--- config.mk ---
export PLATFORM = ihp-sg13g2
export DESIGN_NAME = alarm_ctrl
export DESIGN_NICKNAME = d
export VERILOG_FILES = /design/src/rtl/alarm_ctrl.sv
export SDC_FILE = /design/constraint.sdc
export NUM_CORES = 1
export LEC_CHECK = 0
export ABC_AREA = 1
export CAP_MARGIN = 40
export CORE_MARGIN = 20
export CORE_UTILIZATION = 62
export CTS_CLUSTER_DIAMETER = 40
export CTS_CLUSTER_SIZE = 5
export DETAILED_ROUTE_END_ITERATION = 7
export DONT_BUFFER_PORTS = 1
export PLACE_DENSITY = 0.81
export SYNTH_ARGS = -nofsm -noshare
export SYNTH_HDL_FRONTEND = slang
export SYNTH_SLANG_ARGS = --single-unit
--- constraint.sdc ---
create_clock -name clk -period 1.6 [get_ports clk]
set_clock_uncertainty 0.05 [all_clocks]
set_input_delay 0.08 -clock clk [delete_from_list [all_inputs] [get_ports clk]]
set_output_delay 0.08 -clock clk [all_outputs]
set_load 0.01 [all_outputs]
--- src/rtl/alarm_ctrl.sv ---
// Alarm controller: compares the running hh:mm:ss against a programmable alarm and drives ring/snoozed.
// Latency: ring/snoozed/readback are registered, one cycle after the triggering input cycle.
// Backpressure: none; snooze/stop/set_en are single-cycle pulses consumed in the cycle presented.
//
// Ports:
//   clk, rst (synchronous, active-low)
//   seconds/minutes/hours : running time from the time counter
//   alarm_on              : arm level
//   set_en/set_hours/set_minutes : load alarm time (loaded as given, no range check)
//   snooze, stop          : control pulses
//   ring, snoozed         : registered state indications
//   alarm_hours/alarm_minutes : alarm time readback
// Optional: define SNOOZE_LIMIT_EN to cap snoozes per alarm event at MAX_SNOOZE.
module alarm_ctrl #(
  parameter int SNOOZE_MIN     = 5,
  parameter int RING_TIMEOUT_S = 60
`ifdef SNOOZE_LIMIT_EN
  , parameter int MAX_SNOOZE   = 3
`endif
) (
  input  logic       clk,
  input  logic       rst,
  input  logic [5:0] seconds,
  input  logic [5:0] minutes,
  input  logic [4:0] hours,
  input  logic       alarm_on,
  input  logic       set_en,
  input  logic [4:0] set_hours,
  input  logic [5:0] set_minutes,
  input  logic       snooze,
  input  logic       stop,
  output logic       ring,
  output logic       snoozed,
  output logic [4:0] alarm_hours,
  output logic [5:0] alarm_minutes
);

  typedef enum logic [1:0] {
    IDLE    = 2'd0,
    RINGING = 2'd1,
    SNOOZE  = 2'd2
  } state_e;

  state_e     state_q, state_d;
  logic [5:0] sec_q;
  logic [4:0] al_hr_q, al_hr_d;
  logic [5:0] al_min_q, al_min_d;
  logic [4:0] tgt_hr_q, tgt_hr_d;
  logic [5:0] tgt_min_q, tgt_min_d;
  logic [7:0] ring_cnt_q, ring_cnt_d;
  logic       ring_q, snoozed_q;

  logic       sec_edge;
  logic       hit_alarm;
  logic       hit_tgt;
  logic       snooze_ok;
  logic [6:0] snz_sum;

  // Only the second change into :00 counts, so a time held at hh:mm:00 fires once.
  assign sec_edge  = (seconds != sec_q);
  assign hit_alarm = sec_edge && (seconds == 6'd0) && (hours == al_hr_q) && (minutes == al_min_q);
  assign hit_tgt   = sec_edge && (seconds == 6'd0) && (hours == tgt_hr_q) && (minutes == tgt_min_q);

  // 7-bit add so the carry past 59 is visible before the wrap compare.
  assign snz_sum = {1'b0, minutes} + 7'(SNOOZE_MIN);

`ifdef SNOOZE_LIMIT_EN
  localparam int SCW = ($clog2(MAX_SNOOZE + 1) < 2) ? 2 : $clog2(MAX_SNOOZE + 1);
  logic [SCW-1:0] snz_cnt_q, snz_cnt_d;
  assign snooze_ok = (snz_cnt_q != SCW'(MAX_SNOOZE));
`else
  assign snooze_ok = 1'b1;
`endif

  always_comb begin
    state_d    = state_q;
    al_hr_d    = al_hr_q;
    al_min_d   = al_min_q;
    tgt_hr_d   = tgt_hr_q;
    tgt_min_d  = tgt_min_q;
    ring_cnt_d = ring_cnt_q;
`ifdef SNOOZE_LIMIT_EN
    snz_cnt_d  = snz_cnt_q;
`endif

    if (set_en) begin
      al_hr_d  = set_hours;
      al_min_d = set_minutes;
      state_d  = IDLE;
    end else if (!alarm_on) begin
      state_d = IDLE;
    end else if (stop && (state_q != IDLE)) begin
      state_d = IDLE;
    end else if (snooze && (state_q == RINGING) && snooze_ok) begin
      state_d = SNOOZE;
      if (snz_sum >= 7'd60) begin
        tgt_min_d = 6'(snz_sum - 7'd60);
        tgt_hr_d  = (hours == 5'd23) ? 5'd0 : hours + 5'd1;
      end else begin
        tgt_min_d = snz_sum[5:0];
        tgt_hr_d  = hours;
      end
`ifdef SNOOZE_LIMIT_EN
      snz_cnt_d = snz_cnt_q + 1'b1;
`endif
    end else begin
      case (state_q)
        IDLE: begin
          if (hit_alarm) begin
            state_d    = RINGING;
            ring_cnt_d = 8'd0;
          end
        end
        RINGING: begin
          if (sec_edge) begin
            if (ring_cnt_q == 8'(RING_TIMEOUT_S - 1)) begin
              state_d = IDLE;
            end else begin
              ring_cnt_d = ring_cnt_q + 8'd1;
            end
          end
        end
        SNOOZE: begin
          if (hit_tgt) begin
            state_d    = RINGING;
            ring_cnt_d = 8'd0;
          end
        end
        default: state_d = IDLE;
      endcase
    end

`ifdef SNOOZE_LIMIT_EN
    // A new alarm event starts with a fresh snooze allowance.
    if (state_d == IDLE) begin
      snz_cnt_d = '0;
    end
`endif
  end

  always_ff @(posedge clk) begin
    if (!rst) begin
      state_q    <= IDLE;
      sec_q      <= 6'd0;
      al_hr_q    <= 5'd0;
      al_min_q   <= 6'd0;
      tgt_hr_q   <= 5'd0;
      tgt_min_q  <= 6'd0;
      ring_cnt_q <= 8'd0;
      ring_q     <= 1'b0;
      snoozed_q  <= 1'b0;
`ifdef SNOOZE_LIMIT_EN
      snz_cnt_q  <= '0;
`endif
    end else begin
      state_q    <= state_d;
      sec_q      <= seconds;
      al_hr_q    <= al_hr_d;
      al_min_q   <= al_min_d;
      tgt_hr_q   <= tgt_hr_d;
      tgt_min_q  <= tgt_min_d;
      ring_cnt_q <= ring_cnt_d;
      ring_q     <= (state_d == RINGING);
      snoozed_q  <= (state_d == SNOOZE);
`ifdef SNOOZE_LIMIT_EN
      snz_cnt_q  <= snz_cnt_d;
`endif
    end
  end

  assign ring          = ring_q;
  assign snoozed       = snoozed_q;
  assign alarm_hours   = al_hr_q;
  assign alarm_minutes = al_min_q;

endmodule

==> results.sh, run 1 <==
export IMPL_cts_sinks=38
export IMPL_ant_nets=0
export IMPL_ios=47
export IMPL_grt_ovfl_total=0
export IMPL_die_w_um=123
export IMPL_whs_ns=0.0144
export IMPL_yosysWarnings=1
export IMPL_nets=415
export IMPL_critical_path_startpoint_type="register"
export IMPL_worstMarginPinSlew_ns=0.201
export IMPL_power_density_nw_per_um2=371
export IMPL_multiInputGateArea_um2=2100
export IMPL_timing_final_crit_share=0.869
export IMPL_hold_path_class="input port to register"
export IMPL_tap_cells=0
export IMPL_maxCapViolations=0
export IMPL_irDropWorstVdd_mv=3.03
export IMPL_antenna_cells=0
export IMPL_yosysTopAreaCell="dfrbpq_1"
export IMPL_dp_final_hpwl_mm=5.65
export IMPL_synth_area_leaders="dfrbpq_1 (44%), xnor2_1 (9.2%), a21oi_1 (7.2%)"
export IMPL_antenna_found_initial=0
export IMPL_drv_fanout=0
export IMPL_utilization=0.788
export IMPL_min_period_ns=1.39
export IMPL_final_hold_violation_count=0
export IMPL_routedWlPerCell_um=21.9
export IMPL_clk_latency_ns=0.23
export IMPL_syn_to_final_growth_pct=20.8
export IMPL_clock_fmax_mhz=719
export IMPL_htree_num_levels=3
export IMPL_tritoncts="built"
export IMPL_routed_wirelength_mm=8.33
export IMPL_drv_slew=0
export IMPL_end_kind="register"
export IMPL_cp_max_fo=4
export IMPL_grt_first_pass_wirelength_mm=12.5
export IMPL_drtIter0Drc=67
export IMPL_drive_gt1_frac=0.121
export IMPL_core_area_um2=6550
export IMPL_track_usage=0.0739
export IMPL_synth_cell_types=27
export IMPL_regArea_um2=1860
export IMPL_grt_max_degree=31
export IMPL_routabilityCongestion=0.539
export IMPL_cts_hold_buf=28
export IMPL_vias_per_cell=5.54
export IMPL_clockBufferDepth=2
export IMPL_status="finished clean"
export IMPL_drc_errors=0
export IMPL_clk_pin_slew_ns=0.04
export IMPL_synth_area_um2=4270
export IMPL_ys_flop_type="dfrbpq_1"
export IMPL_design_die_area_um2=15100
export IMPL_drt_pass1_iterations=4
export IMPL_seq_area_frac_synth=0.435
export IMPL_power_leakage_nw=119
export IMPL_synth_top_area_share=0.435
export IMPL_setup_violations=0
export IMPL_fp_row_count=21
export IMPL_cts_buffers=9
export IMPL_synth_seq_cells=38
export IMPL_rsz0062_at_grt="false"
export IMPL_setup_worst_path_class="register to register"
export IMPL_start_util=0.652
export IMPL_fillCellCount=274
export IMPL_crit_arrival_ns=1.43
export IMPL_fin_setup_tns_ns=0
export IMPL_synth_cells=299
export IMPL_maxSlewHeadroom=0.920
export IMPL_fp_dieH_um=123
export IMPL_io_buffers=0
export IMPL_grt_pass1_vias=2040
export IMPL_cts_setup_buffers=0
export IMPL_num_vias=2112
export IMPL_cts_resized=0
export IMPL_syn_avg_cell_area_um2=14.3
export IMPL_cts_root_buf="buf_4"
export IMPL_required_ns=1.64
## final cells by class
| type | count | area share |
|---|---|---|
| multi-input combinational | 213 | 0.406 |
| sequential | 38 | 0.361 |
| timing repair buffer | 41 | 0.107 |
| tie | 38 | 0.0534 |
| inverter | 40 | 0.0453 |
| clock buffer | 9 | 0.0253 |
| clock inverter | 2 | 0.00211 |
## routing by layer
layer,part of all wire,wire [um],vias to the layer above,track usage
Metal2,0.54,4510,969,0.183
Metal5,0,0,-,0
Metal1,-,-,1113,-
Metal4,0.015,123,0,0
Metal3,0.44,3700,30,0.120
## worst max-delay path, cell delays in order, from the launching register on
cell and delay (ns):
dfrbpq_1 0.24, nand3_1 0.22, nor2_2 0.10, nand2_1 0.09
nor2b_2 0.11, nand2_2 0.08, inv_2 0.04, nand2_1 0.05
a21oi_1 0.07, nand3_1 0.10, a21oi_1 0.10
## cells by family (layout without fill, tap and decap cells)
| family | after synthesis | in the layout | synth area share |
|---|---|---|---|
| buf+inv | 47 | 92 | 0.0722 |
| xor+xnor | 32 | 32 | 0.109 |
| other cells | 1 | 38 | 0.00170 |
| flops | 38 | 38 | 0.435 |
| compound gates | 61 | 61 | 0.132 |
| simple gates | 120 | 120 | 0.250 |
## power by group
group | switching (mW) | internal [mW] | total [mW]
clock | 0.213 | 0.210 | 0.423
sequential | 0.0195 | 1.31 | 1.33
combinational | 0.0774 | 0.0878 | 0.165
total | 0.310 | 1.61 | 1.92
## registers in the layout (all words and copies together), names as in the netlist
signal,flops
sec_q,6
tgt_hr_q,5
alarm_hours,5
ring_cnt_q,8
tgt_min_q,6
state_q,1
alarm_minutes,6
ring,1
## cell usage after synthesis, types with 5 or more instances
cell	count
xor2_1	5
nor2_1	12
dfrbpq_1	38
nand2_1	42
nor2_2	17
nand2b_1	7
o21ai_1	24
nor3_1	5
nand2_2	7
xnor2_1	27
inv_1	33
nand3_1	17
inv_2	6
buf_1	5
a21oi_1	34
## worst paths after layout
kind	start	endpoint	slack, ns	depth (start not counted)
min reg2reg	ring_cnt_q[3]	ring_cnt_q[3]	0.26	2
max reg2reg	ring_cnt_q[2]	ring_cnt_q[7]	0.21	10
max	ring_cnt_q[2]	ring_cnt_q[7]	0.21	10
min	set_en	ring	0.01	5
## cell usage in the layout (no fill, tap or decap)
cell            n
nand2b_2        1
nor3_1          5
nor2_1         12
inv_2           6
a22oi_1         2
nand3b_1        2
nand3_1        17
o21ai_1        24
inv_1          35
nor3_2          1
nand4_1         3
dlygate4sd3_1  28
buf_4           9
nand2_1        42
a21oi_1        34
xor2_1          5
inv_4           1
dfrbpq_1       38
nand2_2         7
tiehi          38
nor2_2         17
nor2b_1         3
nand2b_1        7
xnor2_1        27
buf_1          13
a21oi_2         1
nor2b_2         3
## per-stage QoR
step,setup WS [ns],std cells,cell area (um2),power [mW]
after floorplan,0.433,336,4540,1.44
after global placement,0.250,333,4500,1.44
after detailed placement,0.255,333,4500,1.44
after CTS,0.186,372,5100,1.92
after global routing,0.0948,381,5160,1.98
final,0.210,381,5160,1.92
No activity file was read; power rests on OpenSTA's default activity.
==> inputs of run 2 (changes only) <==
--- a/config.mk
+++ b/config.mk
@@ -8,12 +8,14 @@
 export ABC_AREA = 1
 export CAP_MARGIN = 40
 export CORE_MARGIN = 20
-export CORE_UTILIZATION = 62
+export CORE_UTILIZATION = 64
+export CTS_BUF_LIST = sg13g2_buf_8
 export CTS_CLUSTER_DIAMETER = 40
 export CTS_CLUSTER_SIZE = 5
 export DETAILED_ROUTE_END_ITERATION = 7
 export DONT_BUFFER_PORTS = 1
-export PLACE_DENSITY = 0.81
+export HOLD_SLACK_MARGIN = 0.06
+export PLACE_DENSITY = 0.83
 export SYNTH_ARGS = -nofsm -noshare
 export SYNTH_HDL_FRONTEND = slang
 export SYNTH_SLANG_ARGS = --single-unit
==> run 2 against run 1 <==
Sequential share of layout area is 0.68 points lower. Register-to-register slack about the same. Largest power group unchanged. Critical endpoint is now alarm_hours[3]. Via count increased by 2.7%. Setup slack got worse by 0.12 ns. Largest cell class unchanged.
==> results.sh, run 2 (synthesis results as in run 1) <==
export IMPL_io_buffers=0
export IMPL_drive_gt1_frac=0.123
export IMPL_cts_root_buf="buf_8"
export IMPL_num_vias=2169
export IMPL_fillCellCount=206
export IMPL_end_kind="register"
export IMPL_core_area_um2=6130
export IMPL_ant_nets=0
export IMPL_maxSlewHeadroom=0.921
export IMPL_r2r_start="ring"
export IMPL_hold_depth=2
export IMPL_rsz0062_at_grt="false"
export IMPL_grt_max_degree=31
export IMPL_cp_max_fo=8
export IMPL_dp_final_hpwl_mm=5.65
export IMPL_layout_commonest_cell="nand2_1"
export IMPL_worstHoldEndpoint="tgt_min_q[5]"
export IMPL_nets=416
export IMPL_drv_slew=0
export IMPL_cts_setup_buffers=0
export IMPL_p_comb_frac=0.079
export IMPL_htree_num_levels=3
export IMPL_tap_cells=0
export IMPL_power_density_nw_per_um2=413
export IMPL_power_frac_clock=0.306
export IMPL_drtIter0Drc=146
export IMPL_drc_errors=0
export IMPL_power_leakage_nw=94.5
export IMPL_final_cell_mix="nand2_1 (42), dfrbpq_1 (38), tiehi (38)"
export IMPL_p_sw_mw=0.352
export IMPL_grt_pass1_vias=2080
export IMPL_regArea_um2=1860
export IMPL_multiInputGateArea_um2=2100
export IMPL_switching_share=0.162
export IMPL_vias_per_cell=5.68
export IMPL_place_area_um2=4510
export IMPL_fin_setup_tns_ns=0
export IMPL_routed_wirelength_mm=8.79
export IMPL_drt_pass1_iterations=4
export IMPL_required_ns=1.60
export IMPL_clk_latency_ns=0.17
export IMPL_utilization=0.858
export IMPL_clk_pin_slew_ns=0.03
export IMPL_die_w_um=122
export IMPL_routedWlPerCell_um=23.0
export IMPL_ios=47
export IMPL_cellInternalPower_mw=1.82
export IMPL_track_usage=0.0832
export IMPL_final_hold_violation_count=0
export IMPL_antenna_cells=0
export IMPL_start_util=0.697
export IMPL_clockBufferDepth=2
export IMPL_timing_final_crit_share=0.946
export IMPL_worstHoldStart="rst"
export IMPL_clock_fmax_mhz=661
export IMPL_status="finished clean"
export IMPL_r2r_slack_ns=0.22
export IMPL_routabilityCongestion=0.539
export IMPL_irDropWorstVdd_mv=10.4
export IMPL_maxCapViolations=0
export IMPL_hold_path_class="input port to register"
export IMPL_critical_path_startpoint_type="input port"
export IMPL_reg2reg_depth=9
export IMPL_regMostFlops="ring_cnt_q"
export IMPL_min_period_ns=1.51
export IMPL_whs_ns=0.0712
export IMPL_design_die_area_um2=14800
export IMPL_fp_row_count=20
export IMPL_setup_violations=0
export IMPL_cts_buffers=9
export IMPL_cts_sinks=38
export IMPL_grt_ovfl_total=0
export IMPL_largest_reg_flops=8
export IMPL_fp_dieH_um=122
export IMPL_antenna_found_initial=0
export IMPL_grt_first_pass_wirelength_mm=13.2
export IMPL_design_area_um2=5260
export IMPL_tritoncts="built"
export IMPL_setup_worst_path_class="input port to register"
export IMPL_syn_to_final_growth_pct=23.1
export IMPL_power_total_mw=2.17
export IMPL_drv_fanout=0
export IMPL_seq_power_share=0.614
export IMPL_crit_arrival_ns=1.51
export IMPL_worstMarginPinSlew_ns=0.198
export IMPL_r2r_end="tgt_min_q[3]"
run 2: cell count changes in the layout (fill, tap and decap cells not counted), sizes merged:
| cell | change |
|---|---|
| dlygate4sd3 | +1 |
run 2: worst max-delay path, stage by stage:
cell           delay [ns]
dlygate4sd3_1        0.34
buf_1                0.15
buf_1                0.22
buf_2                0.18
o21ai_1              0.07
a21oi_1              0.08
dlygate4sd3_1        0.38
run 2: what timing repair did:
item | CTS | global route
hold buffers | 29 | 0
gates resized for setup | 0 | 1
hold endpoints to repair | 33 | 0
endpoints found under the setup margin | 0 | 1
run 2: layout make-up:
type,count,area share
timing repair buffer,42,0.108
multi-input combinational,213,0.399
clock buffer,9,0.0403
inverter,40,0.0445
clock inverter,2,0.00207
sequential,38,0.354
tie,38,0.0524
run 2: power by group through the flow:
stage	registers, mW	clock network (mW)	logic [mW]
global route	1.34	0.713	0.190
global placement	1.34	0	0.0962
finish	1.33	0.665	0.172
detailed placement	1.34	0	0.0985
CTS	1.33	0.675	0.157
floorplan	1.34	0	0.0987
run 2: worst max-delay path by stage:
stage / from / to / cells after the start
after floorplan: state_q[1] / ring_cnt_q[0] / 10
after global placement: ring / tgt_min_q[3] / 9
after detailed placement: ring / tgt_min_q[3] / 9
after CTS: rst / alarm_hours[3] / 4
after global routing: rst / alarm_hours[3] / 7
final: rst / alarm_hours[3] / 7
run 2: layer usage:
metal / part of all wire / GRT usage / routed length, um
Metal5: 0 / 0 / 0
Metal3: 0.44 / 0.126 / 3840
Metal2: 0.52 / 0.218 / 4610
Metal4: 0.039 / 0 / 342
run 2: metrics by stage:
stage          setup WS [ns]  instances
4_1_cts                0.191        374
2_1_floorplan          0.433        336
6_report              0.0864        382
3_5_place_dp           0.221        334
5_1_grt               0.0561        382
3_3_place_gp           0.251        334
==> inputs of run 3 (changes only) <==
--- a/config.mk
+++ b/config.mk
@@ -16,6 +16,7 @@
 export DONT_BUFFER_PORTS = 1
 export HOLD_SLACK_MARGIN = 0.06
 export PLACE_DENSITY = 0.83
+export REMOVE_ABC_BUFFERS = 1
 export SYNTH_ARGS = -nofsm -noshare
 export SYNTH_HDL_FRONTEND = slang
 export SYNTH_SLANG_ARGS = --single-unit
==> run 3 against run 2 <==
Clock power grew 4.1%. First-iteration DRC count increased by 20%. Wire length rose by 14%. Power grew 1.6%. Sequential cell count unchanged. Highest routed layer is now Metal5. Final cell count is 0.26% lower. Register-to-register slack got worse by 0.07 ns.
==> results.sh, run 3 (synthesis results as in run 1) <==
export IMPL_irDropWorstVdd_mv=3.57
export IMPL_routed_wirelength_mm=10.0
export IMPL_routabilityCongestion=0.536
export IMPL_end_kind="register"
export IMPL_setup_worst_path_class="register to register"
export IMPL_grt_pass1_vias=2272
export IMPL_core_area_um2=6130
export IMPL_drt_pass1_iterations=4
export IMPL_rsz0062_at_grt="false"
export IMPL_die_w_um=122
export IMPL_path_cells="inv_2 > nor2_2 > inv_2 > nor2b_1 > nand2_2 > inv_2 > buf_1 > o21ai_1 > a21oi_1"
export IMPL_clk_pin_slew_ns=0.03
export IMPL_tap_cells=0
export IMPL_fp_row_count=20
export IMPL_cts_sinks=38
export IMPL_maxCapViolations=0
export IMPL_final_setup_worst_slack_ns=0.150
export IMPL_antenna_found_initial=0
export IMPL_drive_gt1_frac=0.123
export IMPL_final_cell_mix="nand2_1 (42), dfrbpq_1 (38), tiehi (38)"
export IMPL_min_period_ns=1.45
export IMPL_antenna_cells=0
export IMPL_drv_fanout=0
export IMPL_nets=415
export IMPL_final_hold_violation_count=0
export IMPL_reg2reg_depth=9
export IMPL_hold_depth=4
export IMPL_ant_nets=0
export IMPL_timing_final_crit_share=0.906
export IMPL_worstMarginPinSlew_ns=0.195
export IMPL_clk_latency_ns=0.17
export IMPL_r2r_slack_ns=0.15
export IMPL_layout_commonest_cell="nand2_1"
export IMPL_fin_setup_tns_ns=0
export IMPL_hold_path_class="input port to register"
export IMPL_clock_fmax_mhz=690
export IMPL_grt_max_degree=30
export IMPL_maxSlewHeadroom=0.922
export IMPL_max_stage_delay_ns=0.25
export IMPL_design_die_area_um2=14800
export IMPL_status="finished clean"
export IMPL_post_place_ws_ns=0.221
export IMPL_drtIter0Drc=175
export IMPL_cts_buffers=9
export IMPL_regMostFlops="ring_cnt_q"
export IMPL_fp_dieH_um=122
export IMPL_drc_errors=0
export IMPL_routedWlPerCell_um=26.4
export IMPL_critical_path_startpoint_type="register"
export IMPL_whs_ns=0.0691
export IMPL_tritoncts="built"
export IMPL_vias_per_cell=6.02
export IMPL_crit_arrival_ns=1.44
export IMPL_clockBufferDepth=2
export IMPL_dp_final_hpwl_mm=5.76
export IMPL_power_leakage_nw=96.0
export IMPL_largest_reg_flops=8
export IMPL_start_util=0.697
export IMPL_ios=47
export IMPL_crit_slowest_cell="dfrbpq_1"
export IMPL_cp_max_fo=8
export IMPL_num_vias=2292
export IMPL_power_density_nw_per_um2=420
export IMPL_required_ns=1.59
export IMPL_grt_util_metal2=0.270
export IMPL_use_metal4=0.00620
export IMPL_syn_to_final_growth_pct=23.0
export IMPL_drv_slew=0
export IMPL_crit_top_cell="inv_2"
export IMPL_track_usage=0.0973
export IMPL_grtUsagemetal3=0.131
export IMPL_setup_violations=0
export IMPL_io_buffers=0
export IMPL_grt_busiest_layer="Metal2"
export IMPL_cts_root_buf="buf_8"
export IMPL_grt_ovfl_total=0
export IMPL_htree_num_levels=3
export IMPL_grt_first_pass_wirelength_mm=15.4
[run 3: final cells by class]
| type | count | area, um2 |
|---|---|---|
| fillers | 201 | 876 |
| inverters | 40 | 234 |
| multi-input cells | 213 | 2100 |
| tie cells | 38 | 276 |
| flip-flops and latches | 38 | 1860 |
| repair buffers | 41 | 561 |
| clock inverters | 2 | 10.9 |
| clock buffers | 9 | 212 |
[run 3: repair_timing]
item,CTS,global route
gates resized for setup,0,1
setup buffers,0,0
setup endpoints to repair,0,2
hold endpoints to repair,32,0
hold buffers,29,0
[run 3: through the flow]
step                       util  area (um2)  std cells  total power, mW
after floorplan               -        4470        329             1.43
after global placement    0.733        4500        333             1.44
after detailed placement  0.733        4500        333             1.44
after CTS                 0.847        5190        373             2.18
after global routing      0.857        5260        381             2.26
final                     0.857        5260        381             2.21
[run 3: metal layers]
| metal | vias to the layer above | wire length, um |
|---|---|---|
| Metal4 | 2 | 995 |
| Metal2 | 1044 | 5110 |
| Metal5 | - | 8 |
| Metal3 | 134 | 3920 |
| Metal1 | 1112 | - |
[run 3: report_power, final]
| part | switching [mW] | internal (mW) |
|---|---|---|
| combinational | 0.0915 | 0.0890 |
| clock | 0.275 | 0.417 |
| sequential | 0.0200 | 1.31 |
[run 3: final timing paths]
check | start | to
worst max-delay path | ring | tgt_min_q[1]
worst min register to register | ring_cnt_q[3] | ring_cnt_q[3]
worst max register to register | ring | tgt_min_q[1]
worst min-delay path | alarm_on | ring
[run 3: critical path, delay by kind of cell (launching register included)]
family                 cells  cell delay (ns)
and+or+nand+nor            3             0.39
buffers and inverters      4             0.43
AOI/OAI and AO/OA          2             0.19
DFF                        1             0.25
